**src/rtl/si571_pll_pkg.sv**
```systemverilog
// Shared types and defaults for the Si571 PLL loop filter: FSM state
// encoding, default parameter values and loss-counter helpers.
package si571_pll_pkg;

  typedef enum logic [1:0] {
    ST_IDLE    = 2'd0,
    ST_ACQUIRE = 2'd1,
    ST_LOCKED  = 2'd2,
    ST_LOST    = 2'd3
  } pll_state_e;

  localparam int DEF_DW       = 16;
  localparam int DEF_ACC_W    = 24;
  localparam int DEF_DECIM    = 1024;
  localparam int DEF_LOCK_CNT = 1250000;
  localparam int LOSS_CNT_W   = 16;

  localparam logic [LOSS_CNT_W-1:0] LOSS_ONE = {{(LOSS_CNT_W-1){1'b0}}, 1'b1};

  function automatic logic [LOSS_CNT_W-1:0] loss_sat_inc(input logic [LOSS_CNT_W-1:0] v);
    if (v == {LOSS_CNT_W{1'b1}}) begin
      loss_sat_inc = v;
    end else begin
      loss_sat_inc = v + LOSS_ONE;
    end
  endfunction

endpackage

```
**src/rtl/si571_pll_sync.sv**
```systemverilog
// Two-flop synchroniser for one asynchronous detector line into clk_i.
module si571_pll_sync
  import si571_pll_pkg::*;
#(
  parameter logic RST_VAL = 1'b0
) (
  input  logic clk_i,
  input  logic pll_ff_rst,
  input  logic d,
  output logic q
);

  logic meta_r;
  logic sync_r;

  // Metastability filter chain
  always_ff @(posedge clk_i or negedge pll_ff_rst) begin
    if (!pll_ff_rst) begin
      meta_r <= RST_VAL;
      sync_r <= RST_VAL;
    end else begin
      meta_r <= d;
      sync_r <= meta_r;
    end
  end

  assign q = sync_r;

endmodule

```
**src/rtl/si571_pll_loop_filter.sv**
```systemverilog
// Si571 PLL loop filter: saturating pump integrator, decimated offset-binary
// VCXO word and lock supervision. Define SI571_PLL_HOLDOVER_EN to freeze the
// integrator while the loop is in LOST.
module si571_pll_loop_filter
  import si571_pll_pkg::*;
#(
  parameter int DW       = DEF_DW,
  parameter int ACC_W    = DEF_ACC_W,
  parameter int DECIM    = DEF_DECIM,
  parameter int LOCK_CNT = DEF_LOCK_CNT
) (
  input  logic                  clk_i,
  input  logic                  pll_ff_rst,
  input  logic                  pll_cfg_en,
  input  logic                  pll_hi_i,
  input  logic                  pll_lo_i,
  input  logic                  pll_ok_i,
  input  logic                  loss_clr_i,
  output logic [DW-1:0]         ctrl_word_o,
  output logic                  ctrl_valid_o,
  output logic                  lock_o,
  output logic [1:0]            state_o,
  output logic [LOSS_CNT_W-1:0] loss_cnt_o
);

  localparam int DCW = (DECIM > 1) ? $clog2(DECIM) : 1;
  localparam int QW  = $clog2(LOCK_CNT + 1);

  localparam logic [ACC_W-1:0] ACC_MAX   = {1'b0, {(ACC_W-1){1'b1}}};
  localparam logic [ACC_W-1:0] ACC_MIN   = {1'b1, {(ACC_W-1){1'b0}}};
  localparam logic [ACC_W-1:0] ACC_ONE   = {{(ACC_W-1){1'b0}}, 1'b1};
  localparam logic [DW-1:0]    CTRL_MID  = {1'b1, {(DW-1){1'b0}}};
  localparam logic [DCW-1:0]   DEC_LAST  = DCW'(DECIM - 1);
  localparam logic [DCW-1:0]   DEC_ONE   = {{(DCW-1){1'b0}}, 1'b1};
  localparam logic [QW-1:0]    QUAL_LAST = QW'(LOCK_CNT - 1);
  localparam logic [QW-1:0]    QUAL_ONE  = {{(QW-1){1'b0}}, 1'b1};

  logic             hi_s, lo_s, ok_s;
  pll_state_e       state_r;
  logic [QW-1:0]    qual_r;
  logic [ACC_W-1:0] acc_r, acc_nxt_s;
  logic [DCW-1:0]   dec_r;
  logic             dec_wrap_s, int_en_s, loss_ev_s;

  si571_pll_sync u_sync_hi (.clk_i(clk_i), .pll_ff_rst(pll_ff_rst), .d(pll_hi_i), .q(hi_s));
  si571_pll_sync u_sync_lo (.clk_i(clk_i), .pll_ff_rst(pll_ff_rst), .d(pll_lo_i), .q(lo_s));
  si571_pll_sync u_sync_ok (.clk_i(clk_i), .pll_ff_rst(pll_ff_rst), .d(pll_ok_i), .q(ok_s));

`ifdef SI571_PLL_HOLDOVER_EN
  assign int_en_s = (state_r == ST_ACQUIRE) || (state_r == ST_LOCKED);
`else
  assign int_en_s = (state_r == ST_ACQUIRE) || (state_r == ST_LOCKED) || (state_r == ST_LOST);
`endif

  assign dec_wrap_s = (dec_r == DEC_LAST);
  assign loss_ev_s  = pll_cfg_en && (state_r == ST_LOCKED) && !ok_s;

  // Next integrator value: clear when disabled, else saturating +/-1 step
  always_comb begin
    acc_nxt_s = acc_r;
    if (!pll_cfg_en || (state_r == ST_IDLE)) begin
      acc_nxt_s = '0;
    end else if (int_en_s && hi_s && lo_s && (acc_r != ACC_MAX)) begin
      acc_nxt_s = acc_r + ACC_ONE;
    end else if (int_en_s && !hi_s && !lo_s && (acc_r != ACC_MIN)) begin
      acc_nxt_s = acc_r - ACC_ONE;
    end else begin
      acc_nxt_s = acc_r;
    end
  end

  // Integrator, free-running decimator and offset-binary output word
  always_ff @(posedge clk_i or negedge pll_ff_rst) begin
    if (!pll_ff_rst) begin
      acc_r        <= '0;
      dec_r        <= '0;
      ctrl_word_o  <= CTRL_MID;
      ctrl_valid_o <= 1'b0;
    end else begin
      acc_r        <= acc_nxt_s;
      dec_r        <= dec_wrap_s ? '0 : (dec_r + DEC_ONE);
      ctrl_valid_o <= dec_wrap_s;
      if (dec_wrap_s) begin
        ctrl_word_o <= acc_r[ACC_W-1 -: DW] ^ CTRL_MID;
      end
    end
  end

  // Lock supervision FSM; status outputs are a registered view of the state
  always_ff @(posedge clk_i or negedge pll_ff_rst) begin
    if (!pll_ff_rst) begin
      state_r <= ST_IDLE;
      qual_r  <= '0;
      state_o <= 2'd0;
      lock_o  <= 1'b0;
    end else begin
      state_o <= state_r;
      lock_o  <= (state_r == ST_LOCKED);
      if (!pll_cfg_en) begin
        state_r <= ST_IDLE;
        qual_r  <= '0;
      end else begin
        case (state_r)
          ST_IDLE: begin
            state_r <= ST_ACQUIRE;
            qual_r  <= '0;
          end
          ST_ACQUIRE, ST_LOST: begin
            if (!ok_s) begin
              qual_r <= '0;
            end else if (qual_r == QUAL_LAST) begin
              qual_r  <= '0;
              state_r <= ST_LOCKED;
            end else begin
              qual_r <= qual_r + QUAL_ONE;
            end
          end
          ST_LOCKED: begin
            qual_r <= '0;
            if (!ok_s) begin
              state_r <= ST_LOST;
            end
          end
          default: begin
            state_r <= ST_IDLE;
            qual_r  <= '0;
          end
        endcase
      end
    end
  end

  // Loss-event counter; a clear landing on a loss event leaves a count of one
  always_ff @(posedge clk_i or negedge pll_ff_rst) begin
    if (!pll_ff_rst) begin
      loss_cnt_o <= '0;
    end else if (loss_ev_s) begin
      loss_cnt_o <= loss_clr_i ? LOSS_ONE : loss_sat_inc(loss_cnt_o);
    end else if (loss_clr_i) begin
      loss_cnt_o <= '0;
    end else begin
      loss_cnt_o <= loss_cnt_o;
    end
  end

endmodule

```
**config.mk**
```make
export PLATFORM = ihp-sg13g2
export DESIGN_NAME = si571_pll_loop_filter
export DESIGN_NICKNAME = d
export VERILOG_FILES = /design/src/rtl/si571_pll_pkg.sv /design/src/rtl/si571_pll_sync.sv /design/src/rtl/si571_pll_loop_filter.sv
export SDC_FILE = /design/constraint.sdc
export NUM_CORES = 1
export LEC_CHECK = 0
export BUFFER_PORTS_ARGS = -buffer_cell sg13g2_buf_1
export CAP_MARGIN = 20
export CELL_PAD_IN_SITES_DETAIL_PLACEMENT = 0
export CELL_PAD_IN_SITES_GLOBAL_PLACEMENT = 1
export CORE_MARGIN = 17
export CORE_UTILIZATION = 54
export CTS_BUF_LIST = sg13g2_buf_8
export DETAILED_ROUTE_END_ITERATION = 10
export PLACE_DENSITY_LB_ADDON = 0.3
export REMOVE_ABC_BUFFERS = 1
export SYNTH_ARGS = -nofsm -noshare
export SYNTH_HDL_FRONTEND = slang
export SYNTH_HIERARCHICAL = 1
export SYNTH_SLANG_ARGS = --single-unit
```
**constraint.sdc**
```tcl
create_clock -name clk_i -period 4.1 [get_ports clk_i]
set_input_delay 0.205 -clock clk_i [delete_from_list [all_inputs] [get_ports clk_i]]
set_output_delay 0.205 -clock clk_i [all_outputs]
set_load 0.01 [all_outputs]
```
==> results.py, run 1 <==
metrics = {
    "cts": {
        "cts_hold_buf": 0,
        "cts_buffers": 17,
        "root_buffer": "buf_8",
        "clk_path_buf_depth": 2,
        "cts.sinks": 99,
        "cts_tree": "done",
        "cts_setup_buffers": 0,
        "cts_resized": 0,
        "cts.clk_slew.worst_paths_ns": 0.03,
        "clk_latency_ns": 0.23,
        "htree_levels": 4,
    },
    "timing": {
        "finalSetupViolCount": 0,
        "clock_skew_ns": 0.009114,
        "fin_crit_sh_pct": 43.23,
        "drv_fanout": 1,
        "hold_violations": 0,
        "timing.setup.tns_ns": 0,
        "maxSlewHeadroom_pct": 81.72,
        "finalCriticalPeriod_ns": 1.773,
        "worstMarginPinSlew_ns": 0.4584,
        "rsz0062_at_grt": "no",
        "clock.fmax_mhz": 564.1,
        "hold_slack_ns": 0.05851,
        "drv_slew": 0,
        "finalWorstSetupSlack_ns": 2.327,
    },
    "floorplanning": {
        "start_util_pct": 56.11,
        "die_y_um": 167.2,
        "coreArea_um2": 17090,
        "ios": 43,
        "fp.dieW_um": 167.2,
        "die-area_um2": 27970,
        "rows": 34,
        "num_tap_cells": 0,
    },
    "drt": {
        "wl_um": 14830,
        "num_vias": 3911,
        "ant_nets": 0,
        "vias_per_cell": 6.529,
        "drtIter0Drc": 228,
        "wl_per_cell_um": 24.76,
        "drtPass1Iterations": 4,
        "post-route-drc-count": 0,
    },
    "global_route": {
        "grt_overflow": 0,
        "grt_pass1_wl_um": 24930,
        "grt_start_max_net_pins": 17,
        "antenna_found_initial": 0,
        "first_global_vias": 4009,
        "grtUsageTotal_pct": 7.459,
    },
    "synth": {
        "yosysWarningCount": 6,
        "synth_flop_cell": "dfrbpq_1",
        "synth.distinct_cells": 37,
        "yosysMostFrequentCell": "dfrbpq_1",
        "synth_top_area_share_pct": 50.59,
        "post-synth-top-area-cell": "dfrbpq_1",
        "ys_top_cells_by_area": "dfrbpq_1, mux2_1, nor2_1, xnor2_1, xor2_1",
        "synth.ff_latch_count": 99,
        "yosysSeqAreaShare_pct": 50.59,
        "synthTopCellsByCount": "dfrbpq_1, nor2_1, nand2_1",
        "netlist_instances": 530,
        "avgSynthCellArea_um2": 18.09,
        "synth_area_um2": 9587,
    },
    "hold_path": {
        "hp-class": "in -> reg",
    },
    "pwr": {
        "clockPowerShare_pct": 27.9,
        "combPwrFrac_pct": 5.6,
        "p_per_area_nw_per_um2": 198.8,
        "power_uw": 1997,
        "switching_share_pct": 16.23,
        "pwr-share-seq_pct": 66.5,
        "p_int_uw": 1672,
        "switchingPower_uw": 324.0,
        "irDropWorstVdd_v": 0.003910,
        "p_leak_uw": 0.4855,
    },
    "critical_path": {
        "cp.arrival_ns": 1.88,
        "cp_max_fo": 8,
        "critPathRequiredTime_ns": 4.21,
        "startpoint_type": "flip-flop",
        "end_kind": "flip-flop",
        "critPathKind": "reg -> reg",
    },
    "flow_run": {
        "maxCapViolations": 0,
    },
    "run_status": {
        "violations": "max-fanout violations",
        "status": "finished, violations left",
    },
    "place": {
        "place_hpwl_um": 11270,
        "gp_congestion": 0.4812,
        "port_buffers": 42,
        "dpl_worst_slack_ns": 2.317,
    },
    "layout": {
        "multiInputGateArea_um2": 4033,
        "antenna_cells": 0,
        "layout-drive-gt1-share_pct": 5.175,
        "nets": 595,
        "area_growth_pct": 4.731,
        "num-fill-cells": 909,
        "seq_area_um2": 4850,
    },
}
[metrics by stage]
step           area [um^2]  std cells  util (%)
2_1_floorplan         8981        488         -
3_3_place_gp          9569        569     56.00
3_5_place_dp          9569        569     56.00
4_1_cts              10040        599     58.76
5_1_grt              10040        599     58.76
6_report             10040        599     58.76
[sequential cells by signal (all words and copies together) (netlist names)]
signal / count
loss_cnt_o: 16
u_sync_lo/meta_r: 1
state_o: 2
u_sync_ok/q: 1
dec_r: 10
u_sync_hi/meta_r: 1
u_sync_lo/q: 1
u_sync_hi/q: 1
qual_r: 21
ctrl_valid_o: 1
acc_r: 24
lock_o: 1
state_r: 2
u_sync_ok/meta_r: 1
ctrl_word_o: 16
[layer usage]
layer	share of wire [%]	routed length, um	track usage, %	up-vias
Metal1	-	-	-	2042
Metal2	53	7852	18.90	1797
Metal3	45	6681	11.77	72
Metal4	2.0	294	0	0
Metal5	0	0	0	-
[final timing paths]
kind	slack (ns)	cells past startpoint	end	start
min in group asynchronous	0.30	1	acc_r[8]$_DFFE_PN0P_	pll_ff_rst
worst min register to register	0.19	0	u_sync_ok/q$_DFF_PN0_	u_sync_ok/meta_r$_DFF_PN0_
worst max register to register	2.33	8	ctrl_word_o[7]$_DFFE_PN0P_	dec_r[0]$_DFF_PN0_
max in group asynchronous	2.80	5	qual_r[6]$_DFF_PN0_	pll_ff_rst
worst min-delay path	0.06	1	u_sync_lo/meta_r$_DFF_PN0_	pll_lo_i
worst max-delay path	2.33	8	ctrl_word_o[7]$_DFFE_PN0P_	dec_r[0]$_DFF_PN0_
[power by group through the flow]
stage / registers (uW) / logic [uW] / clock network, uW
floorplan: 1340 / 67.8 / 0
global placement: 1340 / 109 / 0
detailed placement: 1340 / 110 / 0
CTS: 1330 / 111 / 570
global route: 1330 / 124 / 609
finish: 1330 / 112 / 557
[cells by family after synthesis]
| group | synth area share [%] |
|---|---|
| muxes | 4.731 |
| buffers and inverters | 7.343 |
| DFF | 50.59 |
| and+or+nand+nor | 24.83 |
| xor gates and xnor gates | 6.965 |
| AOI/OAI and AO/OA | 5.543 |
[cell type report]
class	instances	area share (%)
multi-input combinational	371	40.17
inverter	18	0.9758
clock inverter	13	0.7047
sequential	99	48.30
clock buffer	17	3.993
timing repair buffer	81	5.855
[layout by cell type (no fill, tap or decap)]
cell type and count:
and4_1 9, and2_1 17, inv_1 31, nand3b_1 5, buf_8 17, and4_2 3, nor3_1 24, a221oi_1 4
a22oi_1 6, nand2_2 2, or3_1 4, a21oi_1 18, dfrbpq_1 99, or2_1 6, nand3_1 28, nand2_1 32
nor3_2 1, nor2_2 2, or4_1 2, a21o_1 12, nor4_2 3, nand4_1 24, buf_1 81, a21oi_2 2
nand2b_1 3, xor2_1 20, o21ai_1 7, mux2_1 25, and3_1 8, or3_2 1, nor2_1 60, xnor2_1 26
nor2b_1 3, nor4_1 14
[critical path: stages (launching register included)]
cell,delay (ns)
dfrbpq_1,0.22
nand3_1,0.12
nor2_1,0.14
and3_1,0.20
and3_1,0.16
nand3_1,0.16
buf_1,0.26
buf_1,0.22
mux2_1,0.17
No activity file was read; power rests on OpenSTA's default activity.
==> inputs of run 2 (changes only) <==
Settings changed: CORE_UTILIZATION 54 to 45.
Clock period 4.1 ns to 1.5 ns, I/O delays scaled along.
==> results.py, run 2 (same netlist as run 1, synthesis figures left out) <==
metrics = {
    "timing": {
        "hold_violations": 0,
        "finalCriticalPeriod_ns": 1.419,
        "worstMarginPinSlew_ns": 0.2654,
        "finalSetupViolCount": 0,
        "drv_slew": 0,
        "hold_slack_ns": 0.03448,
        "clock_skew_ns": 0.006563,
        "clock.fmax_mhz": 704.7,
        "fin_crit_sh_pct": 94.61,
        "drv_fanout": 1,
        "maxSlewHeadroom_pct": 89.42,
        "timing.setup.tns_ns": 0,
    },
    "cts": {
        "clk_latency_ns": 0.23,
        "cts.sinks": 99,
        "clk_path_buf_depth": 2,
        "root_buffer": "buf_8",
        "htree_levels": 4,
        "cts_tree": "done",
        "cts_buffers": 17,
        "cts.clk_slew.worst_paths_ns": 0.03,
    },
    "drt": {
        "num_vias": 4091,
        "top_layer": "Metal5",
        "metal4_length_um": 434,
        "post-route-drc-count": 0,
        "wl_metal2_um": 7915,
        "drtIter0Drc": 268,
        "ant_nets": 0,
        "vias_per_cell": 6.294,
        "wl_um": 15720,
        "dr_wl_metal3_um": 7361,
        "wl_per_cell_um": 24.18,
        "drtPass1Iterations": 5,
    },
    "run_status": {
        "status": "finished, violations left",
        "violations": "max-fanout violations",
    },
    "layout": {
        "regMostFlops": "acc_r",
        "num-fill-cells": 1220,
        "antenna_cells": 0,
        "final_area_um2": 10540,
        "top_regs": "acc_r x24, qual_r x21",
        "layout-drive-gt1-share_pct": 8.000,
        "final_common_cell": "buf_1",
        "final_cell_mix": "buf_1, dfrbpq_1, nor2_1, inv_1, nand2_1",
        "nets": 646,
        "largest_reg_flops": 24,
        "area_growth_pct": 9.916,
    },
    "global_route": {
        "grt_start_max_net_pins": 17,
        "grt_overflow": 0,
        "grt_pass1_wl_um": 25850,
        "first_global_vias": 4252,
        "antenna_found_initial": 0,
        "grtUsageTotal_pct": 6.922,
    },
    "pwr": {
        "combPwrFrac_pct": 6.4,
        "irDropWorstVdd_v": 0.003350,
        "p_per_area_nw_per_um2": 521.3,
        "p_int_uw": 4598,
        "pwr-share-seq_pct": 66.0,
        "p_leak_uw": 0.6884,
        "power_uw": 5494,
        "switching_share_pct": 16.30,
        "switchingPower_uw": 895.3,
        "clockPowerShare_pct": 27.6,
    },
    "critical_path": {
        "end_kind": "flip-flop",
        "critPathRequiredTime_ns": 1.62,
        "startpoint_type": "flip-flop",
        "critPathKind": "reg -> reg",
        "cp_max_fo": 5,
        "cp.arrival_ns": 1.54,
        "reg2regPathDepth": 7,
    },
    "hold_path": {
        "min_path_cells": 2,
        "hp-class": "in -> reg",
    },
    "floorplanning": {
        "die_y_um": 180.0,
        "coreArea_um2": 20890,
        "fp.dieW_um": 180.0,
        "start_util_pct": 45.89,
        "ios": 43,
        "die-area_um2": 32390,
        "rows": 38,
        "num_tap_cells": 0,
    },
    "place": {
        "gp_congestion": 0.4656,
        "port_buffers": 42,
        "place_hpwl_um": 12000,
        "placed_cell_area_um2": 9872,
    },
    "flow_run": {
        "maxCapViolations": 0,
    },
}
## run 2: cell count changes in the layout (fill, tap and decap cells not counted), moves of 2 or more
cell / previous run / this run
nor3_1: 24 / 20
nor4_1: 14 / 12
nor4_2: 3 / 5
dlygate4sd3_1: 0 / 3
nor3_2: 1 / 5
buf_1: 81 / 120
buf_4: 0 / 3
buf_2: 0 / 6
## run 2: timing repair
| action | 4_1_cts | 5_1_grt |
|---|---|---|
| hold endpoints to repair | 3 | 0 |
| setup buffers | 0 | 9 |
| resized for setup | 0 | 15 |
| hold buffers | 3 | 0 |
| setup endpoints to repair | 0 | 37 |
## run 2: area by class of cell
type                    count  area, um^2  share of cell area, %
clock inverters            13       70.76                 0.6715
clock buffers              17       401.0                  3.805
multi-input cells         371        4099                  38.89
flip-flops and latches     99        4852                  46.04
repair buffers            132        1018                  9.659
inverters                  18       97.98                 0.9298
## run 2: power groups by stage
| stage | Clock (uW) | Sequential [uW] | Combinational [uW] |
|---|---|---|---|
| after global routing | 1660 | 3630 | 387 |
| final | 1520 | 3630 | 350 |
| after floorplan | 0 | 3670 | 185 |
| after detailed placement | 0 | 3660 | 334 |
| after global placement | 0 | 3660 | 330 |
| after CTS | 1560 | 3620 | 341 |
## run 2: final timing paths
check,endpoint,startpoint,slack [ns]
setup / recovery,acc_r[16]$_DFFE_PN0P_,acc_r[7]$_DFFE_PN0P_,0.08
hold / removal,loss_cnt_o[1]$_DFFE_PN0P_,loss_clr_i,0.03
setup reg to reg,acc_r[16]$_DFFE_PN0P_,acc_r[7]$_DFFE_PN0P_,0.08
hold reg to reg,u_sync_lo/q$_DFF_PN0_,u_sync_lo/meta_r$_DFF_PN0_,0.19
max in group asynchronous,qual_r[9]$_DFF_PN0_,pll_ff_rst,0.83
min in group asynchronous,acc_r[12]$_DFFE_PN0P_,pll_ff_rst,0.21
## run 2: layer usage
metal / vias up / track usage [%]
Metal3: 90 / 11.53
Metal4: 2 / 0.1684
Metal5: - / 0
Metal1: 2152 / -
Metal2: 1847 / 16.53
## run 2: worst max-delay path, cell delays in order (launching register included)
cell      delay [ns]
dfrbpq_1        0.21
nor4_2          0.22
and4_2          0.24
a21oi_2         0.11
nand3_1         0.08
buf_1           0.15
mux2_1          0.14
mux2_1          0.16
## run 2: metrics by stage
stage	util (%)	setup WS (ns)	cells
after floorplan	-	-0.1552	488
after global placement	47.26	0.05836	608
after detailed placement	47.26	0.05777	608
after CTS	49.75	0.05026	641
after global routing	50.44	-0.01066	650
final	50.44	0.08088	650
